`config.mk`:
```
export PLATFORM = ihp-sg13g2
export DESIGN_NAME = mem_arbiter
export DESIGN_NICKNAME = d
export VERILOG_FILES = /design/src/rtl/mem_arbiter.sv
export SDC_FILE = /design/constraint.sdc
export NUM_CORES = 1
export LEC_CHECK = 0
export BUFFER_PORTS_ARGS = -buffer_cell sg13g2_buf_4
export CAP_MARGIN = 20
export CORE_MARGIN = 35
export CORE_UTILIZATION = 42
export CTS_BUF_LIST = sg13g2_buf_8
export CTS_CLUSTER_DIAMETER = 80
export DETAILED_ROUTE_END_ITERATION = 6
export PLACE_DENSITY = 0.7
export SLEW_MARGIN = 20
export SYNTH_ARGS = -nofsm -noshare
export SYNTH_HDL_FRONTEND = slang
export SYNTH_SLANG_ARGS = --single-unit
```
`constraint.sdc`:
```
create_clock -name clock -period 3 [get_ports clock]
set_input_delay 0.45 -clock clock [delete_from_list [all_inputs] [get_ports clock]]
set_output_delay 0.45 -clock clock [all_outputs]
set_load 0.02 [all_outputs]
```
`src/rtl/mem_arbiter.sv`:
```
// Shares one single-ported RAM between the IF fetch port and the MEM load/store port:
// DM-first arbitration with an IF anti-starvation limit, transaction sequencing and a response timeout.
module mem_arbiter #(
    parameter int unsigned MAX_DM_STREAK = 2,
    parameter int unsigned TIMEOUT       = 16,
    parameter int unsigned CNT_W         = 5
) (
    input  logic        clock,
    input  logic        reset,
    input  logic        if_req,
    input  logic [31:0] if_addr,
    output logic        if_valid,
    output logic [31:0] if_rdata,
    output logic        if_stall,
    input  logic        dm_req,
    input  logic        dm_we,
    input  logic [31:0] dm_addr,
    input  logic [31:0] dm_wdata,
    output logic        dm_valid,
    output logic [31:0] dm_rdata,
    output logic        dm_stall,
    output logic        ram_en,
    output logic        ram_we,
    output logic [31:0] ram_addr,
    output logic [31:0] ram_wdata,
    input  logic [31:0] ram_rdata,
    input  logic        ram_ready,
    output logic [1:0]  owner,
    output logic        timeout_err
);

    localparam int unsigned         STREAK_W   = $clog2(MAX_DM_STREAK + 1);
    localparam logic [STREAK_W-1:0] STREAK_MAX = STREAK_W'(MAX_DM_STREAK);
    localparam logic [CNT_W-1:0]    TCNT_LAST  = CNT_W'(TIMEOUT - 1);

    typedef enum logic [1:0] {
        IDLE    = 2'd0,
        WAIT_IF = 2'd1,
        WAIT_DM = 2'd2
    } state_e;

    localparam logic [1:0] OWN_NONE = 2'd0;
    localparam logic [1:0] OWN_IF   = 2'd1;
    localparam logic [1:0] OWN_DM   = 2'd2;

    state_e              state_q;
    logic [STREAK_W-1:0] streak_q;
    logic [CNT_W-1:0]    tcnt_q;
    logic                if_valid_q;
    logic                dm_valid_q;
    logic [31:0]         if_rdata_q;
    logic [31:0]         dm_rdata_q;
    logic                ram_en_q;
    logic                ram_we_q;
    logic [31:0]         ram_addr_q;
    logic [31:0]         ram_wdata_q;
    logic [1:0]          owner_q;
    logic                timeout_err_q;

    logic dm_wins;
    logic done;

    // DM has priority unless IF has already been passed over MAX_DM_STREAK times in a row.
    assign dm_wins = dm_req && !(if_req && (streak_q == STREAK_MAX));
    assign done    = ram_ready || (tcnt_q == TCNT_LAST);

    always_ff @(posedge clock) begin
        if (reset) begin
            // NOTE: every output register is cleared here, data paths included, so an
            // abandoned transaction leaves nothing visible after reset.
            state_q       <= IDLE;
            streak_q      <= '0;
            tcnt_q        <= '0;
            if_valid_q    <= 1'b0;
            dm_valid_q    <= 1'b0;
            if_rdata_q    <= '0;
            dm_rdata_q    <= '0;
            ram_en_q      <= 1'b0;
            ram_we_q      <= 1'b0;
            ram_addr_q    <= '0;
            ram_wdata_q   <= '0;
            owner_q       <= OWN_NONE;
            timeout_err_q <= 1'b0;
        end else begin
            // NOTE: the strobes default low each cycle; a later non-blocking assignment
            // in the same block overrides the default, which is what makes them one-cycle pulses.
            if_valid_q <= 1'b0;
            dm_valid_q <= 1'b0;
            ram_en_q   <= 1'b0;

            case (state_q)
                IDLE: begin
                    if (dm_wins) begin
                        state_q     <= WAIT_DM;
                        owner_q     <= OWN_DM;
                        ram_en_q    <= 1'b1;
                        ram_we_q    <= dm_we;
                        ram_addr_q  <= dm_addr;
                        ram_wdata_q <= dm_wdata;
                        tcnt_q      <= '0;
                        streak_q    <= if_req ? streak_q + STREAK_W'(1) : '0;
                    end else if (if_req) begin
                        state_q     <= WAIT_IF;
                        owner_q     <= OWN_IF;
                        ram_en_q    <= 1'b1;
                        ram_we_q    <= 1'b0;
                        ram_addr_q  <= if_addr;
                        ram_wdata_q <= '0;
                        tcnt_q      <= '0;
                        streak_q    <= '0;
                    end
                end

                WAIT_IF, WAIT_DM: begin
                    tcnt_q <= tcnt_q + CNT_W'(1);
                    if (done) begin
                        state_q <= IDLE;
                        owner_q <= OWN_NONE;
                        if (!ram_ready) begin
                            timeout_err_q <= 1'b1;
                        end
                        if (state_q == WAIT_IF) begin
                            if_valid_q <= 1'b1;
                            if_rdata_q <= ram_ready ? ram_rdata : '0;
                        end else begin
                            dm_valid_q <= 1'b1;
                            dm_rdata_q <= (ram_ready && !ram_we_q) ? ram_rdata : '0;
                        end
                    end
                end

                default: state_q <= IDLE;
            endcase
        end
    end

    assign if_valid    = if_valid_q;
    assign dm_valid    = dm_valid_q;
    assign if_rdata    = if_rdata_q;
    assign dm_rdata    = dm_rdata_q;
    assign ram_en      = ram_en_q;
    assign ram_we      = ram_we_q;
    assign ram_addr    = ram_addr_q;
    assign ram_wdata   = ram_wdata_q;
    assign owner       = owner_q;
    assign timeout_err = timeout_err_q;
    assign if_stall    = if_req & ~if_valid_q;
    assign dm_stall    = dm_req & ~dm_valid_q;

endmodule

```
# Word level (Yosys, flattened, before mapping)
# Cells that the tools add are included.
dict set report word_totals {
  regBits 144
}
dict set report op_classes {
  n_addsub 2
  n_eq_ne 6
  mux 23
  n_bitwise 9
  reduce_logical 19
}
# operator n
set ops {}
lappend ops {{32-bit 2-to-1 mux} 6}
lappend ops {{2-bit 2-to-1 mux} 6}
lappend ops {{3-bit AND reduction} 4}
lappend ops {{5-bit 2-to-1 mux} 2}
lappend ops {{5-bit case mux with 2 select lines} 1}
lappend ops {{2-bit case mux with 2 select lines} 2}
lappend ops {{1-bit NOT} 7}
lappend ops {{1-bit 2-to-1 mux} 6}
lappend ops {{2-bit AND reduction} 3}
lappend ops {{5-bit by 1-bit adder with 5-bit output, second input constant} 1}
lappend ops {{5-bit by 4-bit == test with 1-bit output, second input constant} 1}
lappend ops {{2-bit == test, second input constant} 2}
lappend ops {{2-bit nonzero test} 2}
lappend ops {{2-bit OR reduction} 2}
lappend ops {{1-bit logical AND} 3}
lappend ops {{3-bit inequality test, second input constant} 1}
lappend ops {{3-bit OR reduction} 1}
lappend ops {{2-bit by 1-bit adder with 2-bit output, second input constant} 1}
lappend ops {{1-bit bitwise AND} 2}
lappend ops {{2-bit by 1-bit == test with 1-bit output, second input constant} 1}
lappend ops {{1-bit logical NOT} 2}
lappend ops {{2-bit logical NOT} 1}
lappend ops {{2-bit inequality test, second input constant} 1}
lappend ops {{1-bit logical OR} 1}

# Logic depth before layout (Yosys ltp)
# Gate-level depths: netlist of the first run.
dict set report logic_depth {
  word_depth 6
  ltp_mapped 8
  depth_no_buf 4
}

# Worst setup path before layout of the first run
# Ideal clock, no wire load.
dict set report synth_path {
  path_type {input to register}
  start {in reset}
  end {reg dm_rdata_q[12] (netlist: dm_rdata[12])}
  setup_ns 0.117
  t_arrival_ns 1.000
  required_time_ns 2.883
  path_slack_ns 1.883
  path_stages 6
  n_path_buf 3
  path_cell_list {buf_2 > nor4_2 > buf_4 > buf_8 > and2_1 > a21o_1}
}
# item line
set synth_rtl {}
lappend synth_rtl {{start, declared} 9} ;# input logic reset,
lappend synth_rtl {{end signal, assigned} 127} ;# dm_rdata_q <= (ram_ready && !ram_we_q) ? ram_rdata : '0;
lappend synth_rtl {{end, declared} 52} ;# logic [31:0] dm_rdata_q;

# Worst setup path after layout of the first run
dict set report layout_path {
  start {reg state_q[0]}
  end {reg if_rdata_q[29] (netlist: if_rdata[29])}
}
dict set report layout_via {
  elab_chain_len 3
}
# item line
set layout_lines {}
lappend layout_lines {{start, declared} 46} ;# state_e state_q;
lappend layout_lines {{start signal, assigned} 71} ;# state_q <= IDLE;
lappend layout_lines {{start signal, assigned} 94} ;# state_q <= WAIT_DM;
lappend layout_lines {{start signal, assigned} 103} ;# state_q <= WAIT_IF;
lappend layout_lines {{2-bit by 1-bit == test with 1-bit output or 2-bit == test (tied branches)} {91, 122}}
lappend layout_lines {{2-bit OR reduction} 91} ;# case (state_q)
lappend layout_lines {{3-bit AND reduction (no source line) (*)} n/a}
lappend layout_lines {{end signal, assigned} 124} ;# if_rdata_q <= ram_ready ? ram_rdata : '0;
lappend layout_lines {{end, declared} 51} ;# logic [31:0] if_rdata_q;
# Every way passes the cells marked *; elsewhere a longest branch is shown, timed or not.
# A chain may end at the register's enable or synchronous reset.

==> results.ini, run 1 <==
[floorplanning]
ios=271
initial_core_util=0.432
dieHeight_um=237
die_w_um=237
die_area_um2=56000
rows=43
core_area_um2=27000
tap_cells=0

[finish]
drive_above_1_share=0.301
syn_to_final_growth_pct=50.6
fill_cells=1352
fin_util=0.650
num_antenna_cells=0
design_area_um2=17500
finalNetCount=1211

[timing]
period_share=0.512
drv_fanout=1
slew-limit-headroom=0.837
grt_setup_unrepaired=no
tns_ns=0
fin_crit_ns=1.54
setup_slack_ns=1.46
fin_skew_ns=0.0125
max_freq_mhz=651
setup_viol=0
tightest_slew_ns=0.408
drv_slew=0
hold_viol=0

[clock_tree]
cts.htree.levels=5
cts_root_buffer=buf_8
clockBufferDepth=3
ctsResizeCount=0
holdBufCountCts=0
cts_made_buffers=49
path_clk_slew_ns=0.02
cts_tree=done
clock_latency_ns=0.31
postCtsSetupBuffers=0
cts_sinks=144

[grt]
grt_pass1_wl_um=47900
grt_start_max_net_pins=17
grt_pass1_vias=6070
gr-total-overflow=0
grt_usage=0.0796
antenna_found_initial=0

[power]
total_power_mw=5.08
peakVddDrop_v=0.00376
powerDensity_nw_per_um2=290
p_leak_nw=728

[synthesis]
synth_area_leaders=dfrbpq_1, a22oi_1, a21oi_1, o21ai_1, a21o_1
syn_area_per_cell_um2=19.4
synth_comb_area_leader=compound AO/OA/AOI/OAI gates
synth-compound-area-share=0.190
synthMuxAreaShare=0
synth-simple-area-share=0.127
syn_area_um2=11700
ys_warn_count=1
ys.flop_type=dfrbpq_1
synth_xor_area_frac=0.00249
synthCells=600
yosys.cell_count.top_type=dfrbpq_1
yosys.area.top_type_share=0.606
ys_top_cells_by_count=dfrbpq_1, a21oi_1, a22oi_1
yosysUniqueCellTypes=33
ys_seq_elements=144
seq_area_frac_synth=0.606
synth_top_area_cell=dfrbpq_1

[placed_design]
dp_hpwl_um=28900
io_buffers=270
place_ws_ns=1.19
gp_congestion=0.605
postPlaceCellArea_um2=16300

[critical_path]
crit_fanout=8
critPathLaunchType=flip-flop
cp.arrival_ns=1.70
worstSetupEndpointType=flip-flop
required_ns=3.17
crit_type=flip-flop to flip-flop

[route]
drt_first_pass_iters=4
final_antenna_net_count=0
via_count=5733
drc_errors=0
via_per_inst=5.25
wl_per_cell_um=31.4
drt-initial-drc-count=161
drt-total-wl_um=34300

[min_path]
hp-class=flip-flop to flip-flop

[job]
maxCapViolCount=0

[status]
failed_checks=max-fanout violations
run_status=finished with violations

[flip-flops by register name (all words and copies together) (netlist names)]
register     flops
ram_wdata       32
streak_q         2
tcnt_q           5
dm_rdata        32
state_q          2
ram_addr        32
if_valid         1
if_rdata        32
owner            2
dm_valid         1
timeout_err      1
ram_we           1
ram_en           1
[layout make-up]
class                   instances  area, um^2  share of cell area
clock buffers                  49        1160              0.0659
clock inverters                16        87.1             0.00496
inverters                       5        27.2             0.00155
multi-input cells             390        3730               0.212
flip-flops and latches        144        7050               0.402
tie cells                     144        1050              0.0596
repair buffers                343        4450               0.254
[cell usage in the layout (no fill, tap or decap), drive strengths merged]
| cell type | count |
|---|---|
| buf | 392 |
| dfrbpq | 144 |
| tiehi | 144 |
| a21oi | 74 |
| a22oi | 69 |
| o21ai | 45 |
| nor2 | 43 |
| nand2 | 34 |
| nand3 | 32 |
| a21o | 29 |
| and2 | 28 |
| inv | 21 |
| nand4 | 7 |
| nand2b | 7 |
| nor2b | 7 |
| and3 | 3 |
| nor3 | 3 |
| nand3b | 3 |
| nor4 | 2 |
| or3 | 1 |
| a221oi | 1 |
| xor2 | 1 |
| xnor2 | 1 |
[kinds of logic (layout without fill, tap and decap cells)]
| logic type | count (synthesis) | in the layout |
|---|---|---|
| xor+xnor | 2 | 2 |
| compound gates | 218 | 218 |
| other cells | 1 | 144 |
| buf+inv | 65 | 413 |
| simple gates | 170 | 170 |
| flops | 144 | 144 |
[worst max-delay path, cell delays in order, from the launching register on]
cell	delay (ns)
dfrbpq_1	0.25
nand2b_1	0.21
nor2_2	0.21
buf_1	0.20
buf_1	0.18
buf_1	0.19
nand2_1	0.08
a21oi_1	0.08
[layer usage]
| layer | wire, um | GRT usage |
|---|---|---|
| Metal4 | 670 | 0 |
| Metal5 | 1 | 0 |
| Metal2 | 19300 | 0.207 |
| Metal3 | 14300 | 0.120 |
[per-stage QoR]
stage                     cells  hold slack, ns
after global routing       1091           0.268
after CTS                  1091           0.295
after global placement     1026           0.287
after detailed placement   1026           0.297
after floorplan             743           0.298
final                      1091           0.298
[where the power goes]
group | internal, mW | switching, mW | total [mW]
sequential | 2.72 | 0.0363 | 2.76
combinational | 0.233 | 0.261 | 0.494
clock | 1.21 | 0.623 | 1.83
[final timing paths]
check	startpoint	endpoint	slack [ns]	depth (start not counted)
setup / recovery	state_q[0]$_SDFFE_PP0P_	if_rdata[29]$_SDFFE_PP0P_	1.46	7
hold / removal	timeout_err$_SDFFE_PP0P_	timeout_err$_SDFFE_PP0P_	0.30	2
setup reg to reg	state_q[0]$_SDFFE_PP0P_	if_rdata[29]$_SDFFE_PP0P_	1.46	7
hold reg to reg	timeout_err$_SDFFE_PP0P_	timeout_err$_SDFFE_PP0P_	0.30	2
No activity file was read; power rests on OpenSTA's default activity.
==> run 2, diff against run 1 <==
==> constraint.sdc (replaced) <==
create_clock -name clock -period 1.6 [get_ports clock]
set_input_delay 0.24 -clock clock [delete_from_list [all_inputs] [get_ports clock]]
set_output_delay 0.24 -clock clock [all_outputs]
set_load 0.02 [all_outputs]
==> run 2 against run 1 <==
Effect of this change:
- the flow still finishes with violations (max-fanout violations)
- clock skew down 0.0069 ns
- routed wire length up 2.5%
- die area unchanged
- count of clock-buffer cells in the layout unchanged
- via count up 3.2%
- largest cell class unchanged
- largest power group unchanged
==> results.ini, run 2 (synthesized netlist as in run 1, its figures left out) <==
[floorplanning]
ios=271  ; unchanged
core_area_um2=27000  ; unchanged
initial_core_util=0.432  ; unchanged
rows=43  ; unchanged
die_w_um=237  ; unchanged
die_area_um2=56000  ; unchanged
dieHeight_um=237  ; unchanged
tap_cells=0  ; unchanged

[grt]
antenna_found_initial=0  ; unchanged
grt_usage=0.0828  ; +0.00323
gr-total-overflow=0  ; unchanged
grt_pass1_vias=6360  ; +4.8%
grt_start_max_net_pins=17  ; unchanged
grt_pass1_wl_um=50200  ; +4.7%

[critical_path]
crit_chain=nor2_2 > and3_1 > buf_1 > buf_1 > a22oi_1 > a21oi_1
crit_type=flip-flop to flip-flop
cp.arrival_ns=1.45  ; -0.25 ns
r2r_cells=6  ; -1
r2r-start=state_q[1]$_SDFFE_PP0P_
cpPeakStageDelay_ns=0.23  ; -0.02 ns
worstReg2RegEnd=ram_addr[9]$_SDFFE_PP0P_
worstSetupEndpointType=flip-flop
slowest_stage=dfrbpq_1
required_ns=1.77  ; -1.40 ns
regToRegSetupSlack_ns=0.32  ; -1.14 ns
critPathLaunchType=flip-flop
crit_fanout=8  ; unchanged
cpMostUsedCell=buf_1

[finish]
fin_util=0.654  ; +0.00430
fill_cells=1391  ; +2.9%
final_common_cell=buf_4
syn_to_final_growth_pct=51.6
num_antenna_cells=0  ; unchanged
finalNetCount=1218  ; +0.58%
layout.cells.non_filler=1098  ; +0.64%
layout_common_cells=buf_4, dfrbpq_1, tiehi
design_area_um2=17700  ; +0.66%
drive_above_1_share=0.307  ; +0.00628

[timing]
tightest_slew_ns=0.360  ; -0.0480 ns
setup_viol=0  ; unchanged
slew-limit-headroom=0.857  ; +0.0191
drv_fanout=1  ; unchanged
drv_slew=0  ; unchanged
holdWs_ns=0.106  ; -0.193 ns
fin_crit_ns=1.28  ; -0.255 ns
tns_ns=0  ; unchanged
period_share=0.801  ; +0.289
setup_slack_ns=0.318  ; -1.14 ns
fin_skew_ns=0.00555  ; -0.00690 ns
grt_setup_unrepaired=no
max_freq_mhz=780  ; +20%
hold_viol=0  ; unchanged

[min_path]
hp-class=primary input to flip-flop
hp-start=ram_rdata[3]
holdPathEnd=dm_rdata[3]$_SDFFE_PP0P_
hold_depth=3  ; +1

[status]
failed_checks=max-fanout violations
run_status=finished with violations

[route]
via_count=5917  ; +3.2%
wl_per_cell_um=32.0  ; +1.8%
final_antenna_net_count=0  ; unchanged
drc_errors=0  ; unchanged
drt-total-wl_um=35100  ; +2.5%
drt_first_pass_iters=4  ; unchanged
drt-initial-drc-count=259  ; +61%
via_per_inst=5.39  ; +2.6%

[clock_tree]
path_clk_slew_ns=0.03  ; about the same
clockBufferDepth=3  ; unchanged
cts_sinks=144  ; unchanged
holdBufCountCts=0  ; unchanged
cts.htree.levels=5  ; unchanged
ctsResizeCount=0  ; unchanged
cts_root_buffer=buf_8
cts_made_buffers=49  ; unchanged
clock_latency_ns=0.30  ; about the same
cts_tree=done
postCtsSetupBuffers=0  ; unchanged

[placed_design]
postPlaceCellArea_um2=16400  ; +0.71%
gp_congestion=0.604  ; about the same
place_ws_ns=0.288  ; -0.901 ns
dp.cells=1033  ; +0.68%
dp_hpwl_um=29400  ; +1.9%
io_buffers=270  ; unchanged

[power]
internal_power_mw=7.82  ; +88%
powerDensity_nw_per_um2=541  ; +87%
switchingPower_mw=1.74  ; +89%
pwr-share-comb=0.100  ; +0.003
switching_share=0.182  ; +0.000667
p_leak_nw=714  ; -1.9%
peakVddDrop_v=0.00818  ; +120%
total_power_mw=9.56  ; +88%
p_seq_frac=0.540  ; -0.002
power_frac_clock=0.360  ; about the same

[job]
maxCapViolCount=0  ; unchanged

-- run 2: how the worst max path moves through the flow --
stage                                  startpoint                         to  cells after the start
after global routing      state_q[0]$_SDFFE_PP0P_  if_rdata[13]$_SDFFE_PP0P_                      6
final                     state_q[1]$_SDFFE_PP0P_   ram_addr[9]$_SDFFE_PP0P_                      6
after detailed placement  state_q[0]$_SDFFE_PP0P_  if_rdata[17]$_SDFFE_PP0P_                      6
after global placement                  ram_ready  dm_rdata[24]$_SDFFE_PP0P_                      7
after CTS                 state_q[0]$_SDFFE_PP0P_  if_rdata[17]$_SDFFE_PP0P_                      6
after floorplan            tcnt_q[0]$_SDFFE_PP0P_  dm_rdata[12]$_SDFFE_PP0P_                      8
-- run 2: final cells by class --
class / count / area (um^2) / area share
Sequential cell: 144 / 7050 / 0.399
Timing Repair Buffer: 350 / 4570 / 0.258
Multi-Input combinational cell: 390 / 3730 / 0.211
Clock buffer: 49 / 1160 / 0.0654
Tie cell: 144 / 1050 / 0.0592
Clock inverter: 16 / 87.1 / 0.00493
Inverter: 5 / 27.2 / 0.00154
-- run 2: power groups by stage --
stage / clock, mW / sequential [mW] / combinational [mW]
floorplan: 0 / 5.28 / 0.389
global placement: 0 / 5.20 / 0.950
detailed placement: 0 / 5.20 / 0.955
CTS: 3.48 / 5.16 / 0.959
global route: 3.64 / 5.17 / 1.04
finish: 3.44 / 5.16 / 0.954
-- run 2: metal layers --
layer,GRT usage,up-vias,wire length (um)
Metal5,0,-,0
Metal4,0.00164,0,779
Metal3,0.122,79,14700
Metal2,0.218,2749,19600
Metal1,-,3089,-
-- run 2: worst max-delay path, delay by kind of cell (launching register included) --
family                 cells  cell delay (ns)
buffers and inverters      2             0.39
and+or+nand+nor            2             0.31
DFF                        1             0.23
AOI/OAI and AO/OA          2             0.21
==> run 3, diff against run 2 <==
==> constraint.sdc (replaced) <==
create_clock -name clock -period 1.2 [get_ports clock]
set_input_delay 0.18 -clock clock [delete_from_list [all_inputs] [get_ports clock]]
set_output_delay 0.18 -clock clock [all_outputs]
set_load 0.02 [all_outputs]
==> run 3 against run 2 <==
Effect of this change:
- the flow still finishes with violations (max-fanout violations)
- count of clock-buffer cells in the layout unchanged
- sequential power up 34%
- critical path type unchanged
- global-route usage about the same
- hold slack worse by 0.053 ns
- utilization up 1.1 points
- die area unchanged
- sequential cell count unchanged
- cell count up 1.9%
- clock skew up 0.0019 ns
- first-iteration DRC count up 11%
- critical path depth up 1
- largest power group unchanged
- final area up 1.7%
==> results.ini, run 3 (synthesized netlist as in run 1, its figures left out) <==
[clock_tree]
cts_sinks=144  ; unchanged
clock_latency_ns=0.30  ; about the same
cts.htree.levels=5  ; unchanged
cts_tree=done
clockBufferDepth=3  ; unchanged
ctsResizeCount=0  ; unchanged
cts_made_buffers=49  ; unchanged
path_clk_slew_ns=0.03  ; about the same
holdBufCountCts=0  ; unchanged
cts_root_buffer=buf_8
postCtsSetupBuffers=0  ; unchanged

[route]
drt-initial-drc-count=287  ; +11%
via_per_inst=5.25  ; -2.5%
wl_metal2_um=19800  ; +0.70%
drt-total-wl_um=35000  ; -0.35%
via_count=5879  ; -0.64%
drt_first_pass_iters=4  ; unchanged
drc_errors=0  ; unchanged
final_antenna_net_count=0  ; unchanged
wl_per_cell_um=31.3  ; -2.2%
wl_metal3_um=14500  ; -1.6%
wl_metal4_um=752  ; -3.5%
highest_layer=Metal4

[placed_design]
gp_congestion=0.604  ; about the same
io_buffers=270  ; unchanged
dp.cells=1054  ; +2.0%
dp_hpwl_um=29800  ; +1.1%

[critical_path]
regToRegSetupSlack_ns=0.1  ; -0.22 ns
crit_end=ram_addr[3]$_SDFFE_PP0P_
worstSetupEndpointType=flip-flop
crit_fanout=8  ; unchanged
required_ns=1.37  ; -0.40 ns
worstReg2RegEnd=ram_addr[3]$_SDFFE_PP0P_
critPathLaunchType=flip-flop
r2r-start=state_q[0]$_SDFFE_PP0P_
cp.arrival_ns=1.28  ; -0.17 ns
r2r_cells=7  ; +1
cp-startpoint=state_q[0]$_SDFFE_PP0P_
crit_type=flip-flop to flip-flop

[floorplanning]
rows=43  ; unchanged
dieHeight_um=237  ; unchanged
ios=271  ; unchanged
die_area_um2=56000  ; unchanged
initial_core_util=0.432  ; unchanged
tap_cells=0  ; unchanged
core_area_um2=27000  ; unchanged
die_w_um=237  ; unchanged

[power]
powerDensity_nw_per_um2=712  ; +32%
peakVddDrop_v=0.0347  ; +320%
p_leak_nw=705  ; -1.3%
total_power_mw=12.8  ; +34%

[timing]
slew-limit-headroom=0.881  ; +0.0244
drv_fanout=1  ; unchanged
period_share=0.919  ; +0.118
hold_viol=0  ; unchanged
fin_skew_ns=0.00745  ; +0.00190 ns
max_freq_mhz=906  ; +16%
drv_slew=0  ; unchanged
grt_setup_unrepaired=no
fin_crit_ns=1.10  ; -0.179 ns
setup_viol=0  ; unchanged
tightest_slew_ns=0.298  ; -0.0612 ns

[grt]
antenna_found_initial=0  ; unchanged
grt_start_max_net_pins=17  ; unchanged
grt_usage=0.0823  ; -0.000484
grt_pass1_vias=6426  ; +1.0%
gr-total-overflow=0  ; unchanged
grt_pass1_wl_um=50300  ; +0.17%

[finish]
num_antenna_cells=0  ; unchanged
final_common_cell=buf_4
fin_util=0.666  ; +0.0114
layout.cells.non_filler=1119  ; +1.9%
finalNetCount=1239  ; +1.7%
layout_common_cells=buf_4, dfrbpq_1, tiehi
drive_above_1_share=0.315  ; +0.00854
syn_to_final_growth_pct=54.3

[status]
run_status=finished with violations
failed_checks=max-fanout violations

[min_path]
hp-class=primary input to flip-flop

[job]
maxCapViolCount=0  ; unchanged

==> run 3: changes by cell type in the layout (fill, tap and decap cells not counted), sizes merged <==
cell,previous run,this run
buf,399,420
==> run 3: through the flow <==
| step | setup slack (ns) | hold slack [ns] | instance area, um^2 | TNS [ns] |
|---|---|---|---|---|
| after floorplan | 0.158 | 0.281 | 12700 | 0 |
| after global placement | 0.0910 | 0.288 | 16700 | 0 |
| after detailed placement | -0.00524 | 0.296 | 16700 | -0.00759 |
| after CTS | 0.000349 | 0.0351 | 18000 | 0 |
| after global routing | 0.00482 | 0.0124 | 18000 | 0 |
| final | 0.0968 | 0.0521 | 18000 | 0 |
==> run 3: layout make-up <==
| type | count | area [um^2] |
|---|---|---|
| Fill cell | 1351 | 9020 |
| Sequential cell | 144 | 7050 |
| Timing Repair Buffer | 371 | 4870 |
| Multi-Input combinational cell | 390 | 3730 |
| Clock buffer | 49 | 1160 |
| Tie cell | 144 | 1050 |
| Clock inverter | 16 | 87.1 |
| Inverter | 5 | 27.2 |
==> run 3: worst max-delay path, stage by stage, from the launching register on <==
cell and delay, ns:
dfrbpq_1 0.24, nor2_2 0.11, and3_1 0.17, buf_8 0.10
buf_2 0.10, buf_4 0.12, a22oi_1 0.07, a21oi_1 0.08
==> run 3: where the power goes <==
part           internal, mW  total (mW)  switching, mW
clock                  3.02        4.57           1.55
sequential             6.80        6.89         0.0900
combinational         0.655        1.33          0.677
total                  10.5        12.8           2.32
==> run 3: how the worst min path moves through the flow <==
stage	startpoint	to	slack, ns	cells past startpoint
after floorplan	ram_rdata[0]	dm_rdata[0]$_SDFFE_PP0P_	0.28	2
after global placement	timeout_err$_SDFFE_PP0P_	timeout_err$_SDFFE_PP0P_	0.29	2
after detailed placement	timeout_err$_SDFFE_PP0P_	timeout_err$_SDFFE_PP0P_	0.30	2
after CTS	dm_wdata[24]	ram_wdata[24]$_SDFFE_PP0P_	0.04	3
after global routing	if_addr[12]	ram_addr[12]$_SDFFE_PP0P_	0.01	3
final	if_addr[7]	ram_addr[7]$_SDFFE_PP0P_	0.05	3
==> run 3: layer usage <==
layer	GRT usage	vias up
Metal1	-	3144
Metal2	0.215	2655
Metal3	0.123	80
Metal4	0	0
Metal5	0	-
